==> config.mk <==
export PLATFORM = ihp-sg13g2
export DESIGN_NAME = otter_uart_tx_flat
export DESIGN_NICKNAME = d
export VERILOG_FILES = /design/src/rtl/otter_uart_tx_if.sv /design/src/rtl/otter_uart_tx.sv /design/src/flat_wrapper.sv
export SDC_FILE = /design/constraint.sdc
export NUM_CORES = 1
export LEC_CHECK = 0
export BUFFER_PORTS_ARGS = -buffer_cell sg13g2_buf_2
export CORE_MARGIN = 20
export CORE_UTILIZATION = 50
export CTS_BUF_LIST = sg13g2_buf_4
export CTS_CLUSTER_DIAMETER = 30
export CTS_CLUSTER_SIZE = 4
export DETAILED_ROUTE_END_ITERATION = 6
export PLACE_DENSITY = 0.74
export RECOVER_POWER = 25
export REMOVE_ABC_BUFFERS = 1
export SLEW_MARGIN = 20
export SYNTH_ARGS = -nofsm -noshare
export SYNTH_HDL_FRONTEND = slang
export SYNTH_SLANG_ARGS = --single-unit
==> constraint.sdc <==
create_clock -name CLK -period 1.74 [get_ports CLK]
set_input_delay 0.087 -clock CLK [delete_from_list [all_inputs] [get_ports CLK]]
set_output_delay 0.087 -clock CLK [all_outputs]
set_load 0.02 [all_outputs]
==> src/rtl/otter_uart_tx_if.sv <==
// rtl/otter_uart_tx_if.sv - OTTER IOBUS register port bundle for the UART transmitter
interface otter_uart_tx_if;
   logic [31:0] IOBUS_ADDR;
   logic [31:0] IOBUS_OUT;
   logic        IOBUS_WR;
   logic [31:0] IOBUS_IN;

   modport master (
      output IOBUS_ADDR,
      output IOBUS_OUT,
      output IOBUS_WR,
      input  IOBUS_IN
   );

   modport slave (
      input  IOBUS_ADDR,
      input  IOBUS_OUT,
      input  IOBUS_WR,
      output IOBUS_IN
   );
endinterface

==> src/rtl/otter_uart_tx.sv <==
// rtl/otter_uart_tx.sv - memory-mapped 8N1 UART transmitter with 8-entry FIFO
// DATA/STATUS/CTRL registers at BASE_ADDR, +4, +8; INTR pulses when the line drains.
module otter_uart_tx #(
   parameter logic [31:0] BASE_ADDR    = 32'h1100_0040,
   parameter int          CLKS_PER_BIT = 868,
   parameter int          FIFO_DEPTH   = 8
) (
   input  logic           CLK,
   input  logic           RESET,
   otter_uart_tx_if.slave bus,
   output logic           TX,
   output logic           INTR
);

   localparam int              BW         = $clog2(CLKS_PER_BIT);
   localparam logic [BW-1:0]   BAUD_LAST  = BW'(CLKS_PER_BIT - 1);
   localparam logic [3:0]      FULL_COUNT = 4'(FIFO_DEPTH);
   localparam logic [31:0]     ADDR_DATA   = BASE_ADDR;
   localparam logic [31:0]     ADDR_STATUS = BASE_ADDR + 32'd4;
   localparam logic [31:0]     ADDR_CTRL   = BASE_ADDR + 32'd8;

   typedef enum logic [1:0] {
      IDLE,
      START,
      DATA,
      STOP
   } state_t;

   state_t        state;
   state_t        state_next;
   logic [BW-1:0] baud;
   logic [BW-1:0] baud_next;
   logic [2:0]    bit_cnt;
   logic [2:0]    bit_next;
   logic [7:0]    shift;
   logic [7:0]    shift_next;
   logic          intr_next;

   logic [7:0]    mem [8];
   logic [2:0]    wr_ptr;
   logic [2:0]    rd_ptr;
   logic [3:0]    count;
   logic          ovf;
   logic          ie;

   logic          sel_data;
   logic          sel_status;
   logic          sel_ctrl;
   logic          full;
   logic          empty;
   logic          busy;
   logic          push;
   logic          pop;
   logic          baud_done;
   logic          unused_bits;

   assign sel_data   = (bus.IOBUS_ADDR == ADDR_DATA);
   assign sel_status = (bus.IOBUS_ADDR == ADDR_STATUS);
   assign sel_ctrl   = (bus.IOBUS_ADDR == ADDR_CTRL);

   assign full      = (count == FULL_COUNT);
   assign empty     = (count == 4'd0);
   assign busy      = (state != IDLE);
   assign baud_done = (baud == BAUD_LAST);

   // Full is judged on the registered count, so a pop in the same cycle never frees a slot.
   assign push = bus.IOBUS_WR && sel_data && !full;

   assign unused_bits = ^bus.IOBUS_OUT[31:8];

   always_comb begin
      bus.IOBUS_IN = 32'd0;
      if (sel_status) begin
         bus.IOBUS_IN = {23'd0, ovf, count, 1'b0, busy, empty, full};
      end else if (sel_ctrl) begin
         bus.IOBUS_IN = {31'd0, ie};
      end
   end

   always_comb begin
      state_next = state;
      baud_next  = baud + BW'(1);
      bit_next   = bit_cnt;
      shift_next = shift;
      pop        = 1'b0;
      intr_next  = 1'b0;
      TX         = 1'b1;
      case (state)
         IDLE: begin
            baud_next = '0;
            if (!empty) begin
               pop        = 1'b1;
               shift_next = mem[rd_ptr];
               bit_next   = 3'd0;
               state_next = START;
            end
         end
         START: begin
            TX = 1'b0;
            if (baud_done) begin
               baud_next  = '0;
               state_next = DATA;
            end
         end
         DATA: begin
            TX = shift[0];
            if (baud_done) begin
               baud_next  = '0;
               shift_next = {1'b0, shift[7:1]};
               if (bit_cnt == 3'd7) begin
                  state_next = STOP;
               end else begin
                  bit_next = bit_cnt + 3'd1;
               end
            end
         end
         STOP: begin
            if (baud_done) begin
               baud_next = '0;
               if (!empty) begin
                  pop        = 1'b1;
                  shift_next = mem[rd_ptr];
                  bit_next   = 3'd0;
                  state_next = START;
               end else begin
                  state_next = IDLE;
                  intr_next  = ie;
               end
            end
         end
         default: begin
            baud_next  = '0;
            state_next = IDLE;
         end
      endcase
   end

   always_ff @(posedge CLK) begin
      if (RESET) begin
         state   <= IDLE;
         baud    <= '0;
         bit_cnt <= 3'd0;
         shift   <= 8'd0;
         INTR    <= 1'b0;
      end else begin
         state   <= state_next;
         baud    <= baud_next;
         bit_cnt <= bit_next;
         shift   <= shift_next;
         INTR    <= intr_next;
      end
   end

   always_ff @(posedge CLK) begin
      if (!RESET && push) begin
         mem[wr_ptr] <= bus.IOBUS_OUT[7:0];
      end
   end

   always_ff @(posedge CLK) begin
      if (RESET) begin
         wr_ptr <= 3'd0;
         rd_ptr <= 3'd0;
         count  <= 4'd0;
         ovf    <= 1'b0;
         ie     <= 1'b0;
      end else begin
         if (push) begin
            wr_ptr <= wr_ptr + 3'd1;
         end
         if (pop) begin
            rd_ptr <= rd_ptr + 3'd1;
         end
         case ({push, pop})
            2'b10:   count <= count + 4'd1;
            2'b01:   count <= count - 4'd1;
            default: count <= count;
         endcase
         if (bus.IOBUS_WR && sel_data && full) begin
            ovf <= 1'b1;
         end else if (bus.IOBUS_WR && sel_status) begin
            ovf <= 1'b0;
         end
         if (bus.IOBUS_WR && sel_ctrl) begin
            ie <= bus.IOBUS_OUT[0];
         end
      end
   end

endmodule

==> src/flat_wrapper.sv <==
// flat-port wrapper written by rule: the top's interface ports become plain ports
module otter_uart_tx_flat 
#(
   parameter logic [31:0] BASE_ADDR    = 32'h1100_0040,
   parameter int          CLKS_PER_BIT = 868,
   parameter int          FIFO_DEPTH   = 8
)
  (CLK, RESET, TX, INTR, bus_IOBUS_ADDR, bus_IOBUS_OUT, bus_IOBUS_WR, bus_IOBUS_IN);
  otter_uart_tx_if bus_i ();
  input  logic CLK;
  input  logic RESET;
  output logic TX;
  output logic INTR;
  input wire logic [$bits(bus_i.IOBUS_ADDR)-1:0] bus_IOBUS_ADDR;
  input wire logic [$bits(bus_i.IOBUS_OUT)-1:0] bus_IOBUS_OUT;
  input wire logic [$bits(bus_i.IOBUS_WR)-1:0] bus_IOBUS_WR;
  output wire logic [$bits(bus_i.IOBUS_IN)-1:0] bus_IOBUS_IN;
  assign bus_i.IOBUS_ADDR = bus_IOBUS_ADDR;
  assign bus_i.IOBUS_OUT = bus_IOBUS_OUT;
  assign bus_i.IOBUS_WR = bus_IOBUS_WR;
  assign bus_IOBUS_IN = bus_i.IOBUS_IN;
  otter_uart_tx #(.BASE_ADDR(BASE_ADDR), .CLKS_PER_BIT(CLKS_PER_BIT), .FIFO_DEPTH(FIFO_DEPTH)) u_core (.CLK(CLK), .RESET(RESET), .bus(bus_i), .TX(TX), .INTR(INTR));
endmodule
* Word-level counts from Yosys, hierarchy flattened
Memories as Yosys holds them, arrays and structs flattened. A register that Yosys moved wholly into a read port is not among the register bits. Index checks and enable logic that the tools add are counted.
Word-level totals: output and inout bits 34, word-level logic and storage cells 87, memories kept 1, input port bits 67, memory bits (writable) 64, register bits after elaboration 36
Memory list:
- u_core.mem | words 8, width 8, read ports 1, clocked after Yosys merged registers in 1, wr ports 1, RTL line otter_uart_tx.sv:39 | logic [7:0] mem [8];
Cells by class: eq/ne operators 17, reduce and logical (&&, ||, !) cells 19, multiplexer cells 31, bitwise logic cells 3, $add $sub $neg 6
Operator list (count):
- == test 32 x 29 -> 1 bit (second input constant) | 3
- two-way mux 32 bit | 1
- two-way mux 8 bit | 3
- case mux 8 bit (3 select lines) | 1
- case mux 10 bit (2 select lines) | 1
- two-way mux 3 bit | 6
- adder 10 x 1 -> 10 bit (second input constant) | 1
- == test 10 bit (second input constant) | 1
- two-way mux 10 bit | 1
- two-way mux 2 bit | 5
- adder 3 x 1 -> 3 bit (second input constant) | 3
- case mux 3 bit (3 select lines) | 1
- two-way mux 1 bit | 8
- != test 2 x 1 -> 1 bit (second input constant) | 4
- case mux 2 bit (4 select lines) | 1
- case mux 4 bit (2 select lines) | 1
- == test 2 bit (second input constant) | 3
- logical AND 1 bit | 6
- nonzero test 2 bit | 3
- AND reduction 5 bit | 1
- adder 4 x 1 -> 4 bit (second input constant) | 1
- == test 2 x 1 -> 1 bit (second input constant) | 2
- == test 4 bit (second input constant) | 1
- zero test 4 bit | 1
- 12 further kinds | 17

* Depth between registers and ports, before layout
Gate-level depths: netlist (run 1).
depth in word-level cells 6, gate-level depth with buffers 8, gate-level depth less buffers 6

* Worst setup path after synthesis (run 1)
No wires, ideal clock.
path kind input -> register, start point input port bus_IOBUS_ADDR[25], end point memory u_core.mem[0][0], stages on the path 7, required time 1.618 ns, setup time 0.122 ns, path slack 0.288 ns, arrival time 1.330 ns, buffers on the path 1, cell sequence nor4_2 nand4_1 nor4_2 nand4_1 nor4_2 buf_8 mux2_1
Between the ends: word-level cells in the longest chain between the ends 6
Ends and longest elaborated chain:
- start, declared | RTL line flat_wrapper.sv:14 | input wire logic [$bits(bus_i.IOBUS_ADDR)-1:0] bus_IOBUS_ADDR;
- == test 32 x 29 -> 1 bit | RTL line otter_uart_tx.sv:57 | assign sel_data = (bus.IOBUS_ADDR == ADDR_DATA);
- logical AND 1 bit (2 in series) | RTL line otter_uart_tx.sv:67 | assign push = bus.IOBUS_WR && sel_data && !full;
- logical AND 1 bit | RTL line otter_uart_tx.sv:155 | if (!RESET && push) begin
- two-way mux 1 bit | RTL line otter_uart_tx.sv:155
- two-way mux 1 bit (implied by the code) | RTL line otter_uart_tx.sv:156 | mem[wr_ptr] <= bus.IOBUS_OUT[7:0];
- end, declared | RTL line otter_uart_tx.sv:39
No other way between the ends.

* Worst setup path after layout (run 1)
start point input port bus_IOBUS_ADDR[15], end point memory u_core.mem[7][6]
The elaborated chain is that of the path after synthesis.

==> impl_metrics.env, run 1 <==
export IMPL_die_w_um=180
export IMPL_dp_cells=631
export IMPL_min_from="bus_IOBUS_OUT[2]"
export IMPL_portBuffers=52
export IMPL_drt_initial_drc_count=192
export IMPL_rows=36
export IMPL_path_clk_slew_ns=0.05
export IMPL_cp_max_fo=8
export IMPL_netlist_instances=488
export IMPL_worst_ep_required_time_ns=1.92
export IMPL_syn_avg_cell_area_um2=20.0
export IMPL_critPathCaptureType="register"
export IMPL_drt_drc_violations_left=0
export IMPL_rsz0062_at_grt="no"
export IMPL_hpwl_mm=12.9
export IMPL_setup_slack_ns=0.181
export IMPL_clock_sinks=103
export IMPL_ys_seq_elements=103
export IMPL_overflow=0
export IMPL_firstDrtPassIters=4
export IMPL_die_h_um=180
export IMPL_synth_area_mm2=0.00974
export IMPL_htree_levels=4
export IMPL_startpoint="bus_IOBUS_ADDR[15]"
export IMPL_drive_above_1_share_pct=11.8
export IMPL_via_per_inst=5.60
export IMPL_period_share_pct=89.6
export IMPL_outcome="finished, violations left"
export IMPL_p_per_area_mw_per_mm2=449
export IMPL_synth_ff_type="dfrbpq_1"
export IMPL_hold_ws_ns=0.0321
export IMPL_layoutNonFillerInstCount=659
export IMPL_maxCapViolations=0
export IMPL_slew_headroom_pct=84.1
export IMPL_worst_pin_slew_ns=0.397
export IMPL_clock_latency_ns=0.30
export IMPL_synth_common_cells="dfrbpq_1, mux2_1, buf_1"
export IMPL_critPathArrivalTime_ns=1.74
export IMPL_synth_top_cells_by_area="dfrbpq_1, mux2_1, mux4_1"
export IMPL_gp_congestion=0.482
export IMPL_routedWlPerCell_um=25.3
export IMPL_root_buffer="buf_4"
export IMPL_failed_checks="max-fanout violations"
export IMPL_grt_pass1_wl_mm=26.2
export IMPL_vias=3691
export IMPL_yosysUniqueCellTypes=31
export IMPL_drv_fanout=1
export IMPL_leakage_nw=538
export IMPL_ant_nets=0
export IMPL_seq_area_frac_synth_pct=51.8
export IMPL_start_util_pct=51.4
export IMPL_area_delta_synth_final_pct=14.4
export IMPL_die_area_mm2=0.0322
export IMPL_tap_cells=0
export IMPL_synth_top_area_cell="dfrbpq_1"
export IMPL_setup_violations_final=0
export IMPL_fin_tns_setup_ns=0
export IMPL_antenna_found_initial=0
export IMPL_cts_tree="done"
export IMPL_grt_pass1_vias=3891
export IMPL_nets=719
export IMPL_ios=101
export IMPL_post_cts_setup_buffer_count=0
export IMPL_coreArea_mm2=0.0189
export IMPL_synth_most_common_cell="dfrbpq_1"
export IMPL_r2r_start="u_core.count[1]$_SDFFE_PP0P_"
export IMPL_cts_buffers=17
export IMPL_startpoint_type="primary input"
export IMPL_hp_class="in2reg"
export IMPL_hold_viol=0
export IMPL_grt_max_degree=17
export IMPL_num_antenna_cells=0
export IMPL_worst_setup_path_type="in2reg"
export IMPL_min_period_ns=1.56
export IMPL_wl_mm=16.7
export IMPL_dp_slack_ns=0.0810
export IMPL_fmax_ghz=0.641
export IMPL_grtUsageTotal_pct=7.27
export IMPL_synth_warnings=1
export IMPL_fin_skew_ns=0.0104
export IMPL_clockBufferDepth=2
export IMPL_synth_top_area_share_pct=51.8
export IMPL_maxSlewViolCount=0
export IMPL_vdd_drop_max_mv=5.79
through the flow:
stage	util, %	area [um2]	total power, W
finish	58.8	11100	0.00501
global route	58.8	11100	0.00517
CTS	59.0	11200	0.00503
detailed placement	57.3	10800	0.00416
global placement	57.3	10800	0.00415
floorplan	-	10100	0.00396
final timing paths:
check	to	slack [ns]	cells past startpoint
max	u_core.mem[7][6]$_DFFE_PP_	0.18	8
min reg2reg	u_core.shift[2]$_SDFFE_PP0P_	0.30	2
max reg2reg	u_core.count[1]$_SDFFE_PP0P_	0.22	6
min	u_core.mem[0][2]$_DFFE_PP_	0.03	2
repair_timing:
action / CTS / global route
hold endpoints to repair: 2 / 0
hold buffers: 2 / 0
gates resized for setup: 0 / 0
flip-flops by register name, summed over array words and instances (netlist names), 2 cells and up, named ones only:
name	count
u_core.baud	10
u_core.bit_cnt	3
u_core.count	4
u_core.mem	64
u_core.rd_ptr	3
u_core.shift	8
u_core.state	2
u_core.wr_ptr	3
cells in the final DEF, fill, tap and decap left out, drive strengths merged, types with 9 or more instances in the layout:
cell type  instances
and2              14
dfrbpq           103
buf              101
nand2b            12
nor2b             11
o21ai             16
tielo             24
nor4              21
nor2              38
inv               17
mux2              71
a21oi              9
nand2             30
tiehi            103
nand3             21
mux4              16
power breakdown:
group          switching (W)  internal (W)
combinational       0.000338      0.000425
sequential         0.0000733       0.00328
clock               0.000513      0.000373
total               0.000924       0.00408
cells by family (layout without fill, tap and decap cells):
| logic type | Yosys count | after routing | synth area share (%) |
|---|---|---|---|
| AO/OA/AOI/OAI | 31 | 31 | 3.09 |
| XOR/XNOR | 16 | 16 | 2.38 |
| buffers and inverters | 74 | 120 | 6.09 |
| flip-flops | 103 | 103 | 51.8 |
| multiplexers | 87 | 87 | 19.5 |
| other | 2 | 127 | 0.149 |
| AND/OR/NAND/NOR | 175 | 175 | 17.0 |
layer usage:
metal / up-vias / routed length [um] / track usage, %
Metal5: - / 0 / 0
Metal4: 0 / 497 / 0.483
Metal3: 70 / 6520 / 10.5
Metal2: 1644 / 9640 / 19.2
Metal1: 1977 / - / -
cell type report:
type / instances / area, um2
clock buffers: 17 / 247
clock inverters: 9 / 49.0
fillers: 975 / 7800
inverters: 8 / 43.5
multi-input cells: 309 / 4060
flip-flops and latches: 103 / 5050
tie cells: 127 / 922
repair buffers: 86 / 771
critical path, stage by stage:
cell and delay (ns):
buf_1 0.07, nor4_1 0.18, nand4_1 0.22, nor4_1 0.31
nand3_1 0.22, nor3_1 0.13, buf_1 0.29, mux2_1 0.23
Power figures use the tool's default switching activity.
==> run 2: changes to the inputs <==
--- a/config.mk
+++ b/config.mk
@@ -7,12 +7,12 @@
 export LEC_CHECK = 0
 export BUFFER_PORTS_ARGS = -buffer_cell sg13g2_buf_2
 export CORE_MARGIN = 20
-export CORE_UTILIZATION = 50
+export CORE_UTILIZATION = 48
 export CTS_BUF_LIST = sg13g2_buf_4
 export CTS_CLUSTER_DIAMETER = 30
 export CTS_CLUSTER_SIZE = 4
 export DETAILED_ROUTE_END_ITERATION = 6
-export PLACE_DENSITY = 0.74
+export PLACE_DENSITY = 0.71
 export RECOVER_POWER = 25
 export REMOVE_ABC_BUFFERS = 1
 export SLEW_MARGIN = 20
==> impl_metrics.env, run 2 (synthesis results as in run 1) <==
export IMPL_failed_checks="max-fanout violations"
export IMPL_min_from="bus_IOBUS_OUT[7]"
export IMPL_hold_viol=0
export IMPL_die_w_um=182
export IMPL_finalPower_w=0.00499
export IMPL_wl_mm=16.4
export IMPL_vias=3649
export IMPL_routedWlPerCell_um=25.0
export IMPL_fin_tns_setup_ns=0
export IMPL_comb_power_share_pct=15.4
export IMPL_coreArea_mm2=0.0193
export IMPL_ios=101
export IMPL_final_cell_mix="dfrbpq_1, tiehi, mux2_1"
export IMPL_slew_headroom_pct=85.3
export IMPL_vdd_drop_max_mv=7.93
export IMPL_rr_endpoint="u_core.wr_ptr[2]$_SDFFE_PP0P_"
export IMPL_cpMaxStageDelayCell="dfrbpq_1"
export IMPL_clock_sinks=103
export IMPL_cts_buffers=17
export IMPL_outcome="finished, violations left"
export IMPL_whs_path_depth=2
export IMPL_cts_resized_gates=0
export IMPL_drive_above_1_share_pct=12.2
export IMPL_power_internal_w=0.00407
export IMPL_min_to="u_core.mem[6][7]$_DFFE_PP_"
export IMPL_cp_max_fo=8
export IMPL_r2r_start="u_core.count[1]$_SDFFE_PP0P_"
export IMPL_grt_pass1_vias=3909
export IMPL_cts_tree="done"
export IMPL_pwr_share_seq_pct=67.0
export IMPL_hpwl_mm=12.6
export IMPL_htree_levels=4
export IMPL_critical_path_buf_inv_count=1
export IMPL_setup_violations_final=0
export IMPL_drt_drc_violations_left=0
export IMPL_leakage_nw=557
export IMPL_critPathCaptureType="register"
export IMPL_via_per_inst=5.55
export IMPL_worst_setup_path_type="reg2reg"
export IMPL_startpoint_type="register"
export IMPL_p_switching_w=0.000919
export IMPL_switching_share_pct=18.4
export IMPL_path_delay_family="simple AND/OR/NAND/NOR gates"
export IMPL_path_cells="nor3_1 -> and2_1 -> or4_1 -> nor4_2 -> buf_1 -> nand3_1 -> mux2_1"
export IMPL_firstDrtPassIters=5
export IMPL_min_period_ns=1.51
export IMPL_die_h_um=182
export IMPL_dp_cells=629
export IMPL_nets=717
export IMPL_portBuffers=52
export IMPL_rsz0062_at_grt="no"
export IMPL_fmax_ghz=0.660
export IMPL_maxCapViolations=0
export IMPL_maxSlewViolCount=0
export IMPL_worst_pin_slew_ns=0.369
export IMPL_start_util_pct=50.4
export IMPL_post_route_util_pct=57.5
export IMPL_tap_cells=0
export IMPL_clkPwrFrac_pct=17.6
export IMPL_period_share_pct=87.1
export IMPL_grt_max_degree=17
export IMPL_clockBufferDepth=2
export IMPL_die_area_mm2=0.0333
export IMPL_reg_top3="u_core.mem: 64 flops, u_core.baud: 10 flops, u_core.shift: 8 flops"
export IMPL_r2r_cells=7
export IMPL_drv_fanout=1
export IMPL_setup_slack_ns=0.225
export IMPL_root_buffer="buf_4"
export IMPL_dp_slack_ns=0.0560
export IMPL_largest_reg_flops=64
export IMPL_rows=36
export IMPL_area_delta_synth_final_pct=14.2
export IMPL_grtUsageTotal_pct=6.78
export IMPL_max_stage_delay_ns=0.26
export IMPL_drt_initial_drc_count=169
export IMPL_antenna_found_initial=0
export IMPL_p_per_area_mw_per_mm2=449
export IMPL_gp_congestion=0.495
export IMPL_largest_register="u_core.mem"
export IMPL_r2r_slack_ns=0.23
export IMPL_grt_pass1_wl_mm=26.0
export IMPL_hp_class="in2reg"
export IMPL_ant_nets=0
export IMPL_fin_skew_ns=0.0140
export IMPL_layoutNonFillerInstCount=657
export IMPL_num_antenna_cells=0
export IMPL_path_clk_slew_ns=0.06
export IMPL_critPathArrivalTime_ns=1.69
export IMPL_overflow=0
export IMPL_worst_ep_required_time_ns=1.92
export IMPL_clock_latency_ns=0.30
run 2: changes by cell type in the layout (fill, tap and decap cells not counted):
cell	before	now
nor4_2	6	7
buf_1	29	26
buf_4	17	19
buf_2	53	54
nor4_1	15	14
buf_8	2	0
run 2: timing repair:
action                                 in CTS  in global routing
hold buffers                                2                  0
endpoints found under the hold margin       3                  0
setup buffers                               0                  0
run 2: how the worst max path moves through the flow:
stage | endpoint | start | slack, ns | cells past startpoint
floorplan | u_core.mem[5][0]$_DFFE_PP_ | bus_IOBUS_ADDR[25] | 0.09 | 6
global placement | u_core.mem[0][3]$_DFFE_PP_ | bus_IOBUS_ADDR[12] | 0.09 | 9
detailed placement | u_core.mem[0][4]$_DFFE_PP_ | bus_IOBUS_ADDR[25] | 0.06 | 9
CTS | u_core.wr_ptr[2]$_SDFFE_PP0P_ | u_core.count[1]$_SDFFE_PP0P_ | 0.20 | 7
global route | u_core.rd_ptr[1]$_SDFFE_PP0P_ | u_core.count[1]$_SDFFE_PP0P_ | 0.08 | 7
finish | u_core.wr_ptr[2]$_SDFFE_PP0P_ | u_core.count[1]$_SDFFE_PP0P_ | 0.23 | 7
run 2: cell type report:
class / count / area (um2)
Fill cell: 1041 / 8210
Sequential cell: 103 / 5050
Multi-Input combinational cell: 309 / 4070
Tie cell: 127 / 922
Timing Repair Buffer: 84 / 740
Clock buffer: 17 / 247
Clock inverter: 9 / 49.0
Inverter: 8 / 43.5
run 2: power groups by stage:
| stage | clock [W] | sequential, W | combinational [W] |
|---|---|---|---|
| CTS | 0.000912 | 0.00334 | 0.000763 |
| global placement | 0 | 0.00339 | 0.000743 |
| detailed placement | 0 | 0.00339 | 0.000758 |
| floorplan | 0 | 0.00343 | 0.000530 |
| finish | 0.000880 | 0.00334 | 0.000768 |
| global route | 0.000992 | 0.00335 | 0.000831 |
run 2: through the flow:
step           cell area [um2]  hold slack [ns]
5_1_grt                  11100           0.0122
3_3_place_gp             10800            0.260
6_report                 11100           0.0336
2_1_floorplan            10100            0.140
3_5_place_dp             10800            0.265
4_1_cts                  11100           0.0249
run 2: metal layers:
metal | wire length [um] | vias up | track usage [%]
Metal5 | 8 | - | 0
Metal4 | 241 | 2 | 0
Metal3 | 6790 | 52 | 10.2
Metal2 | 9360 | 1619 | 17.8
Metal1 | - | 1976 | -
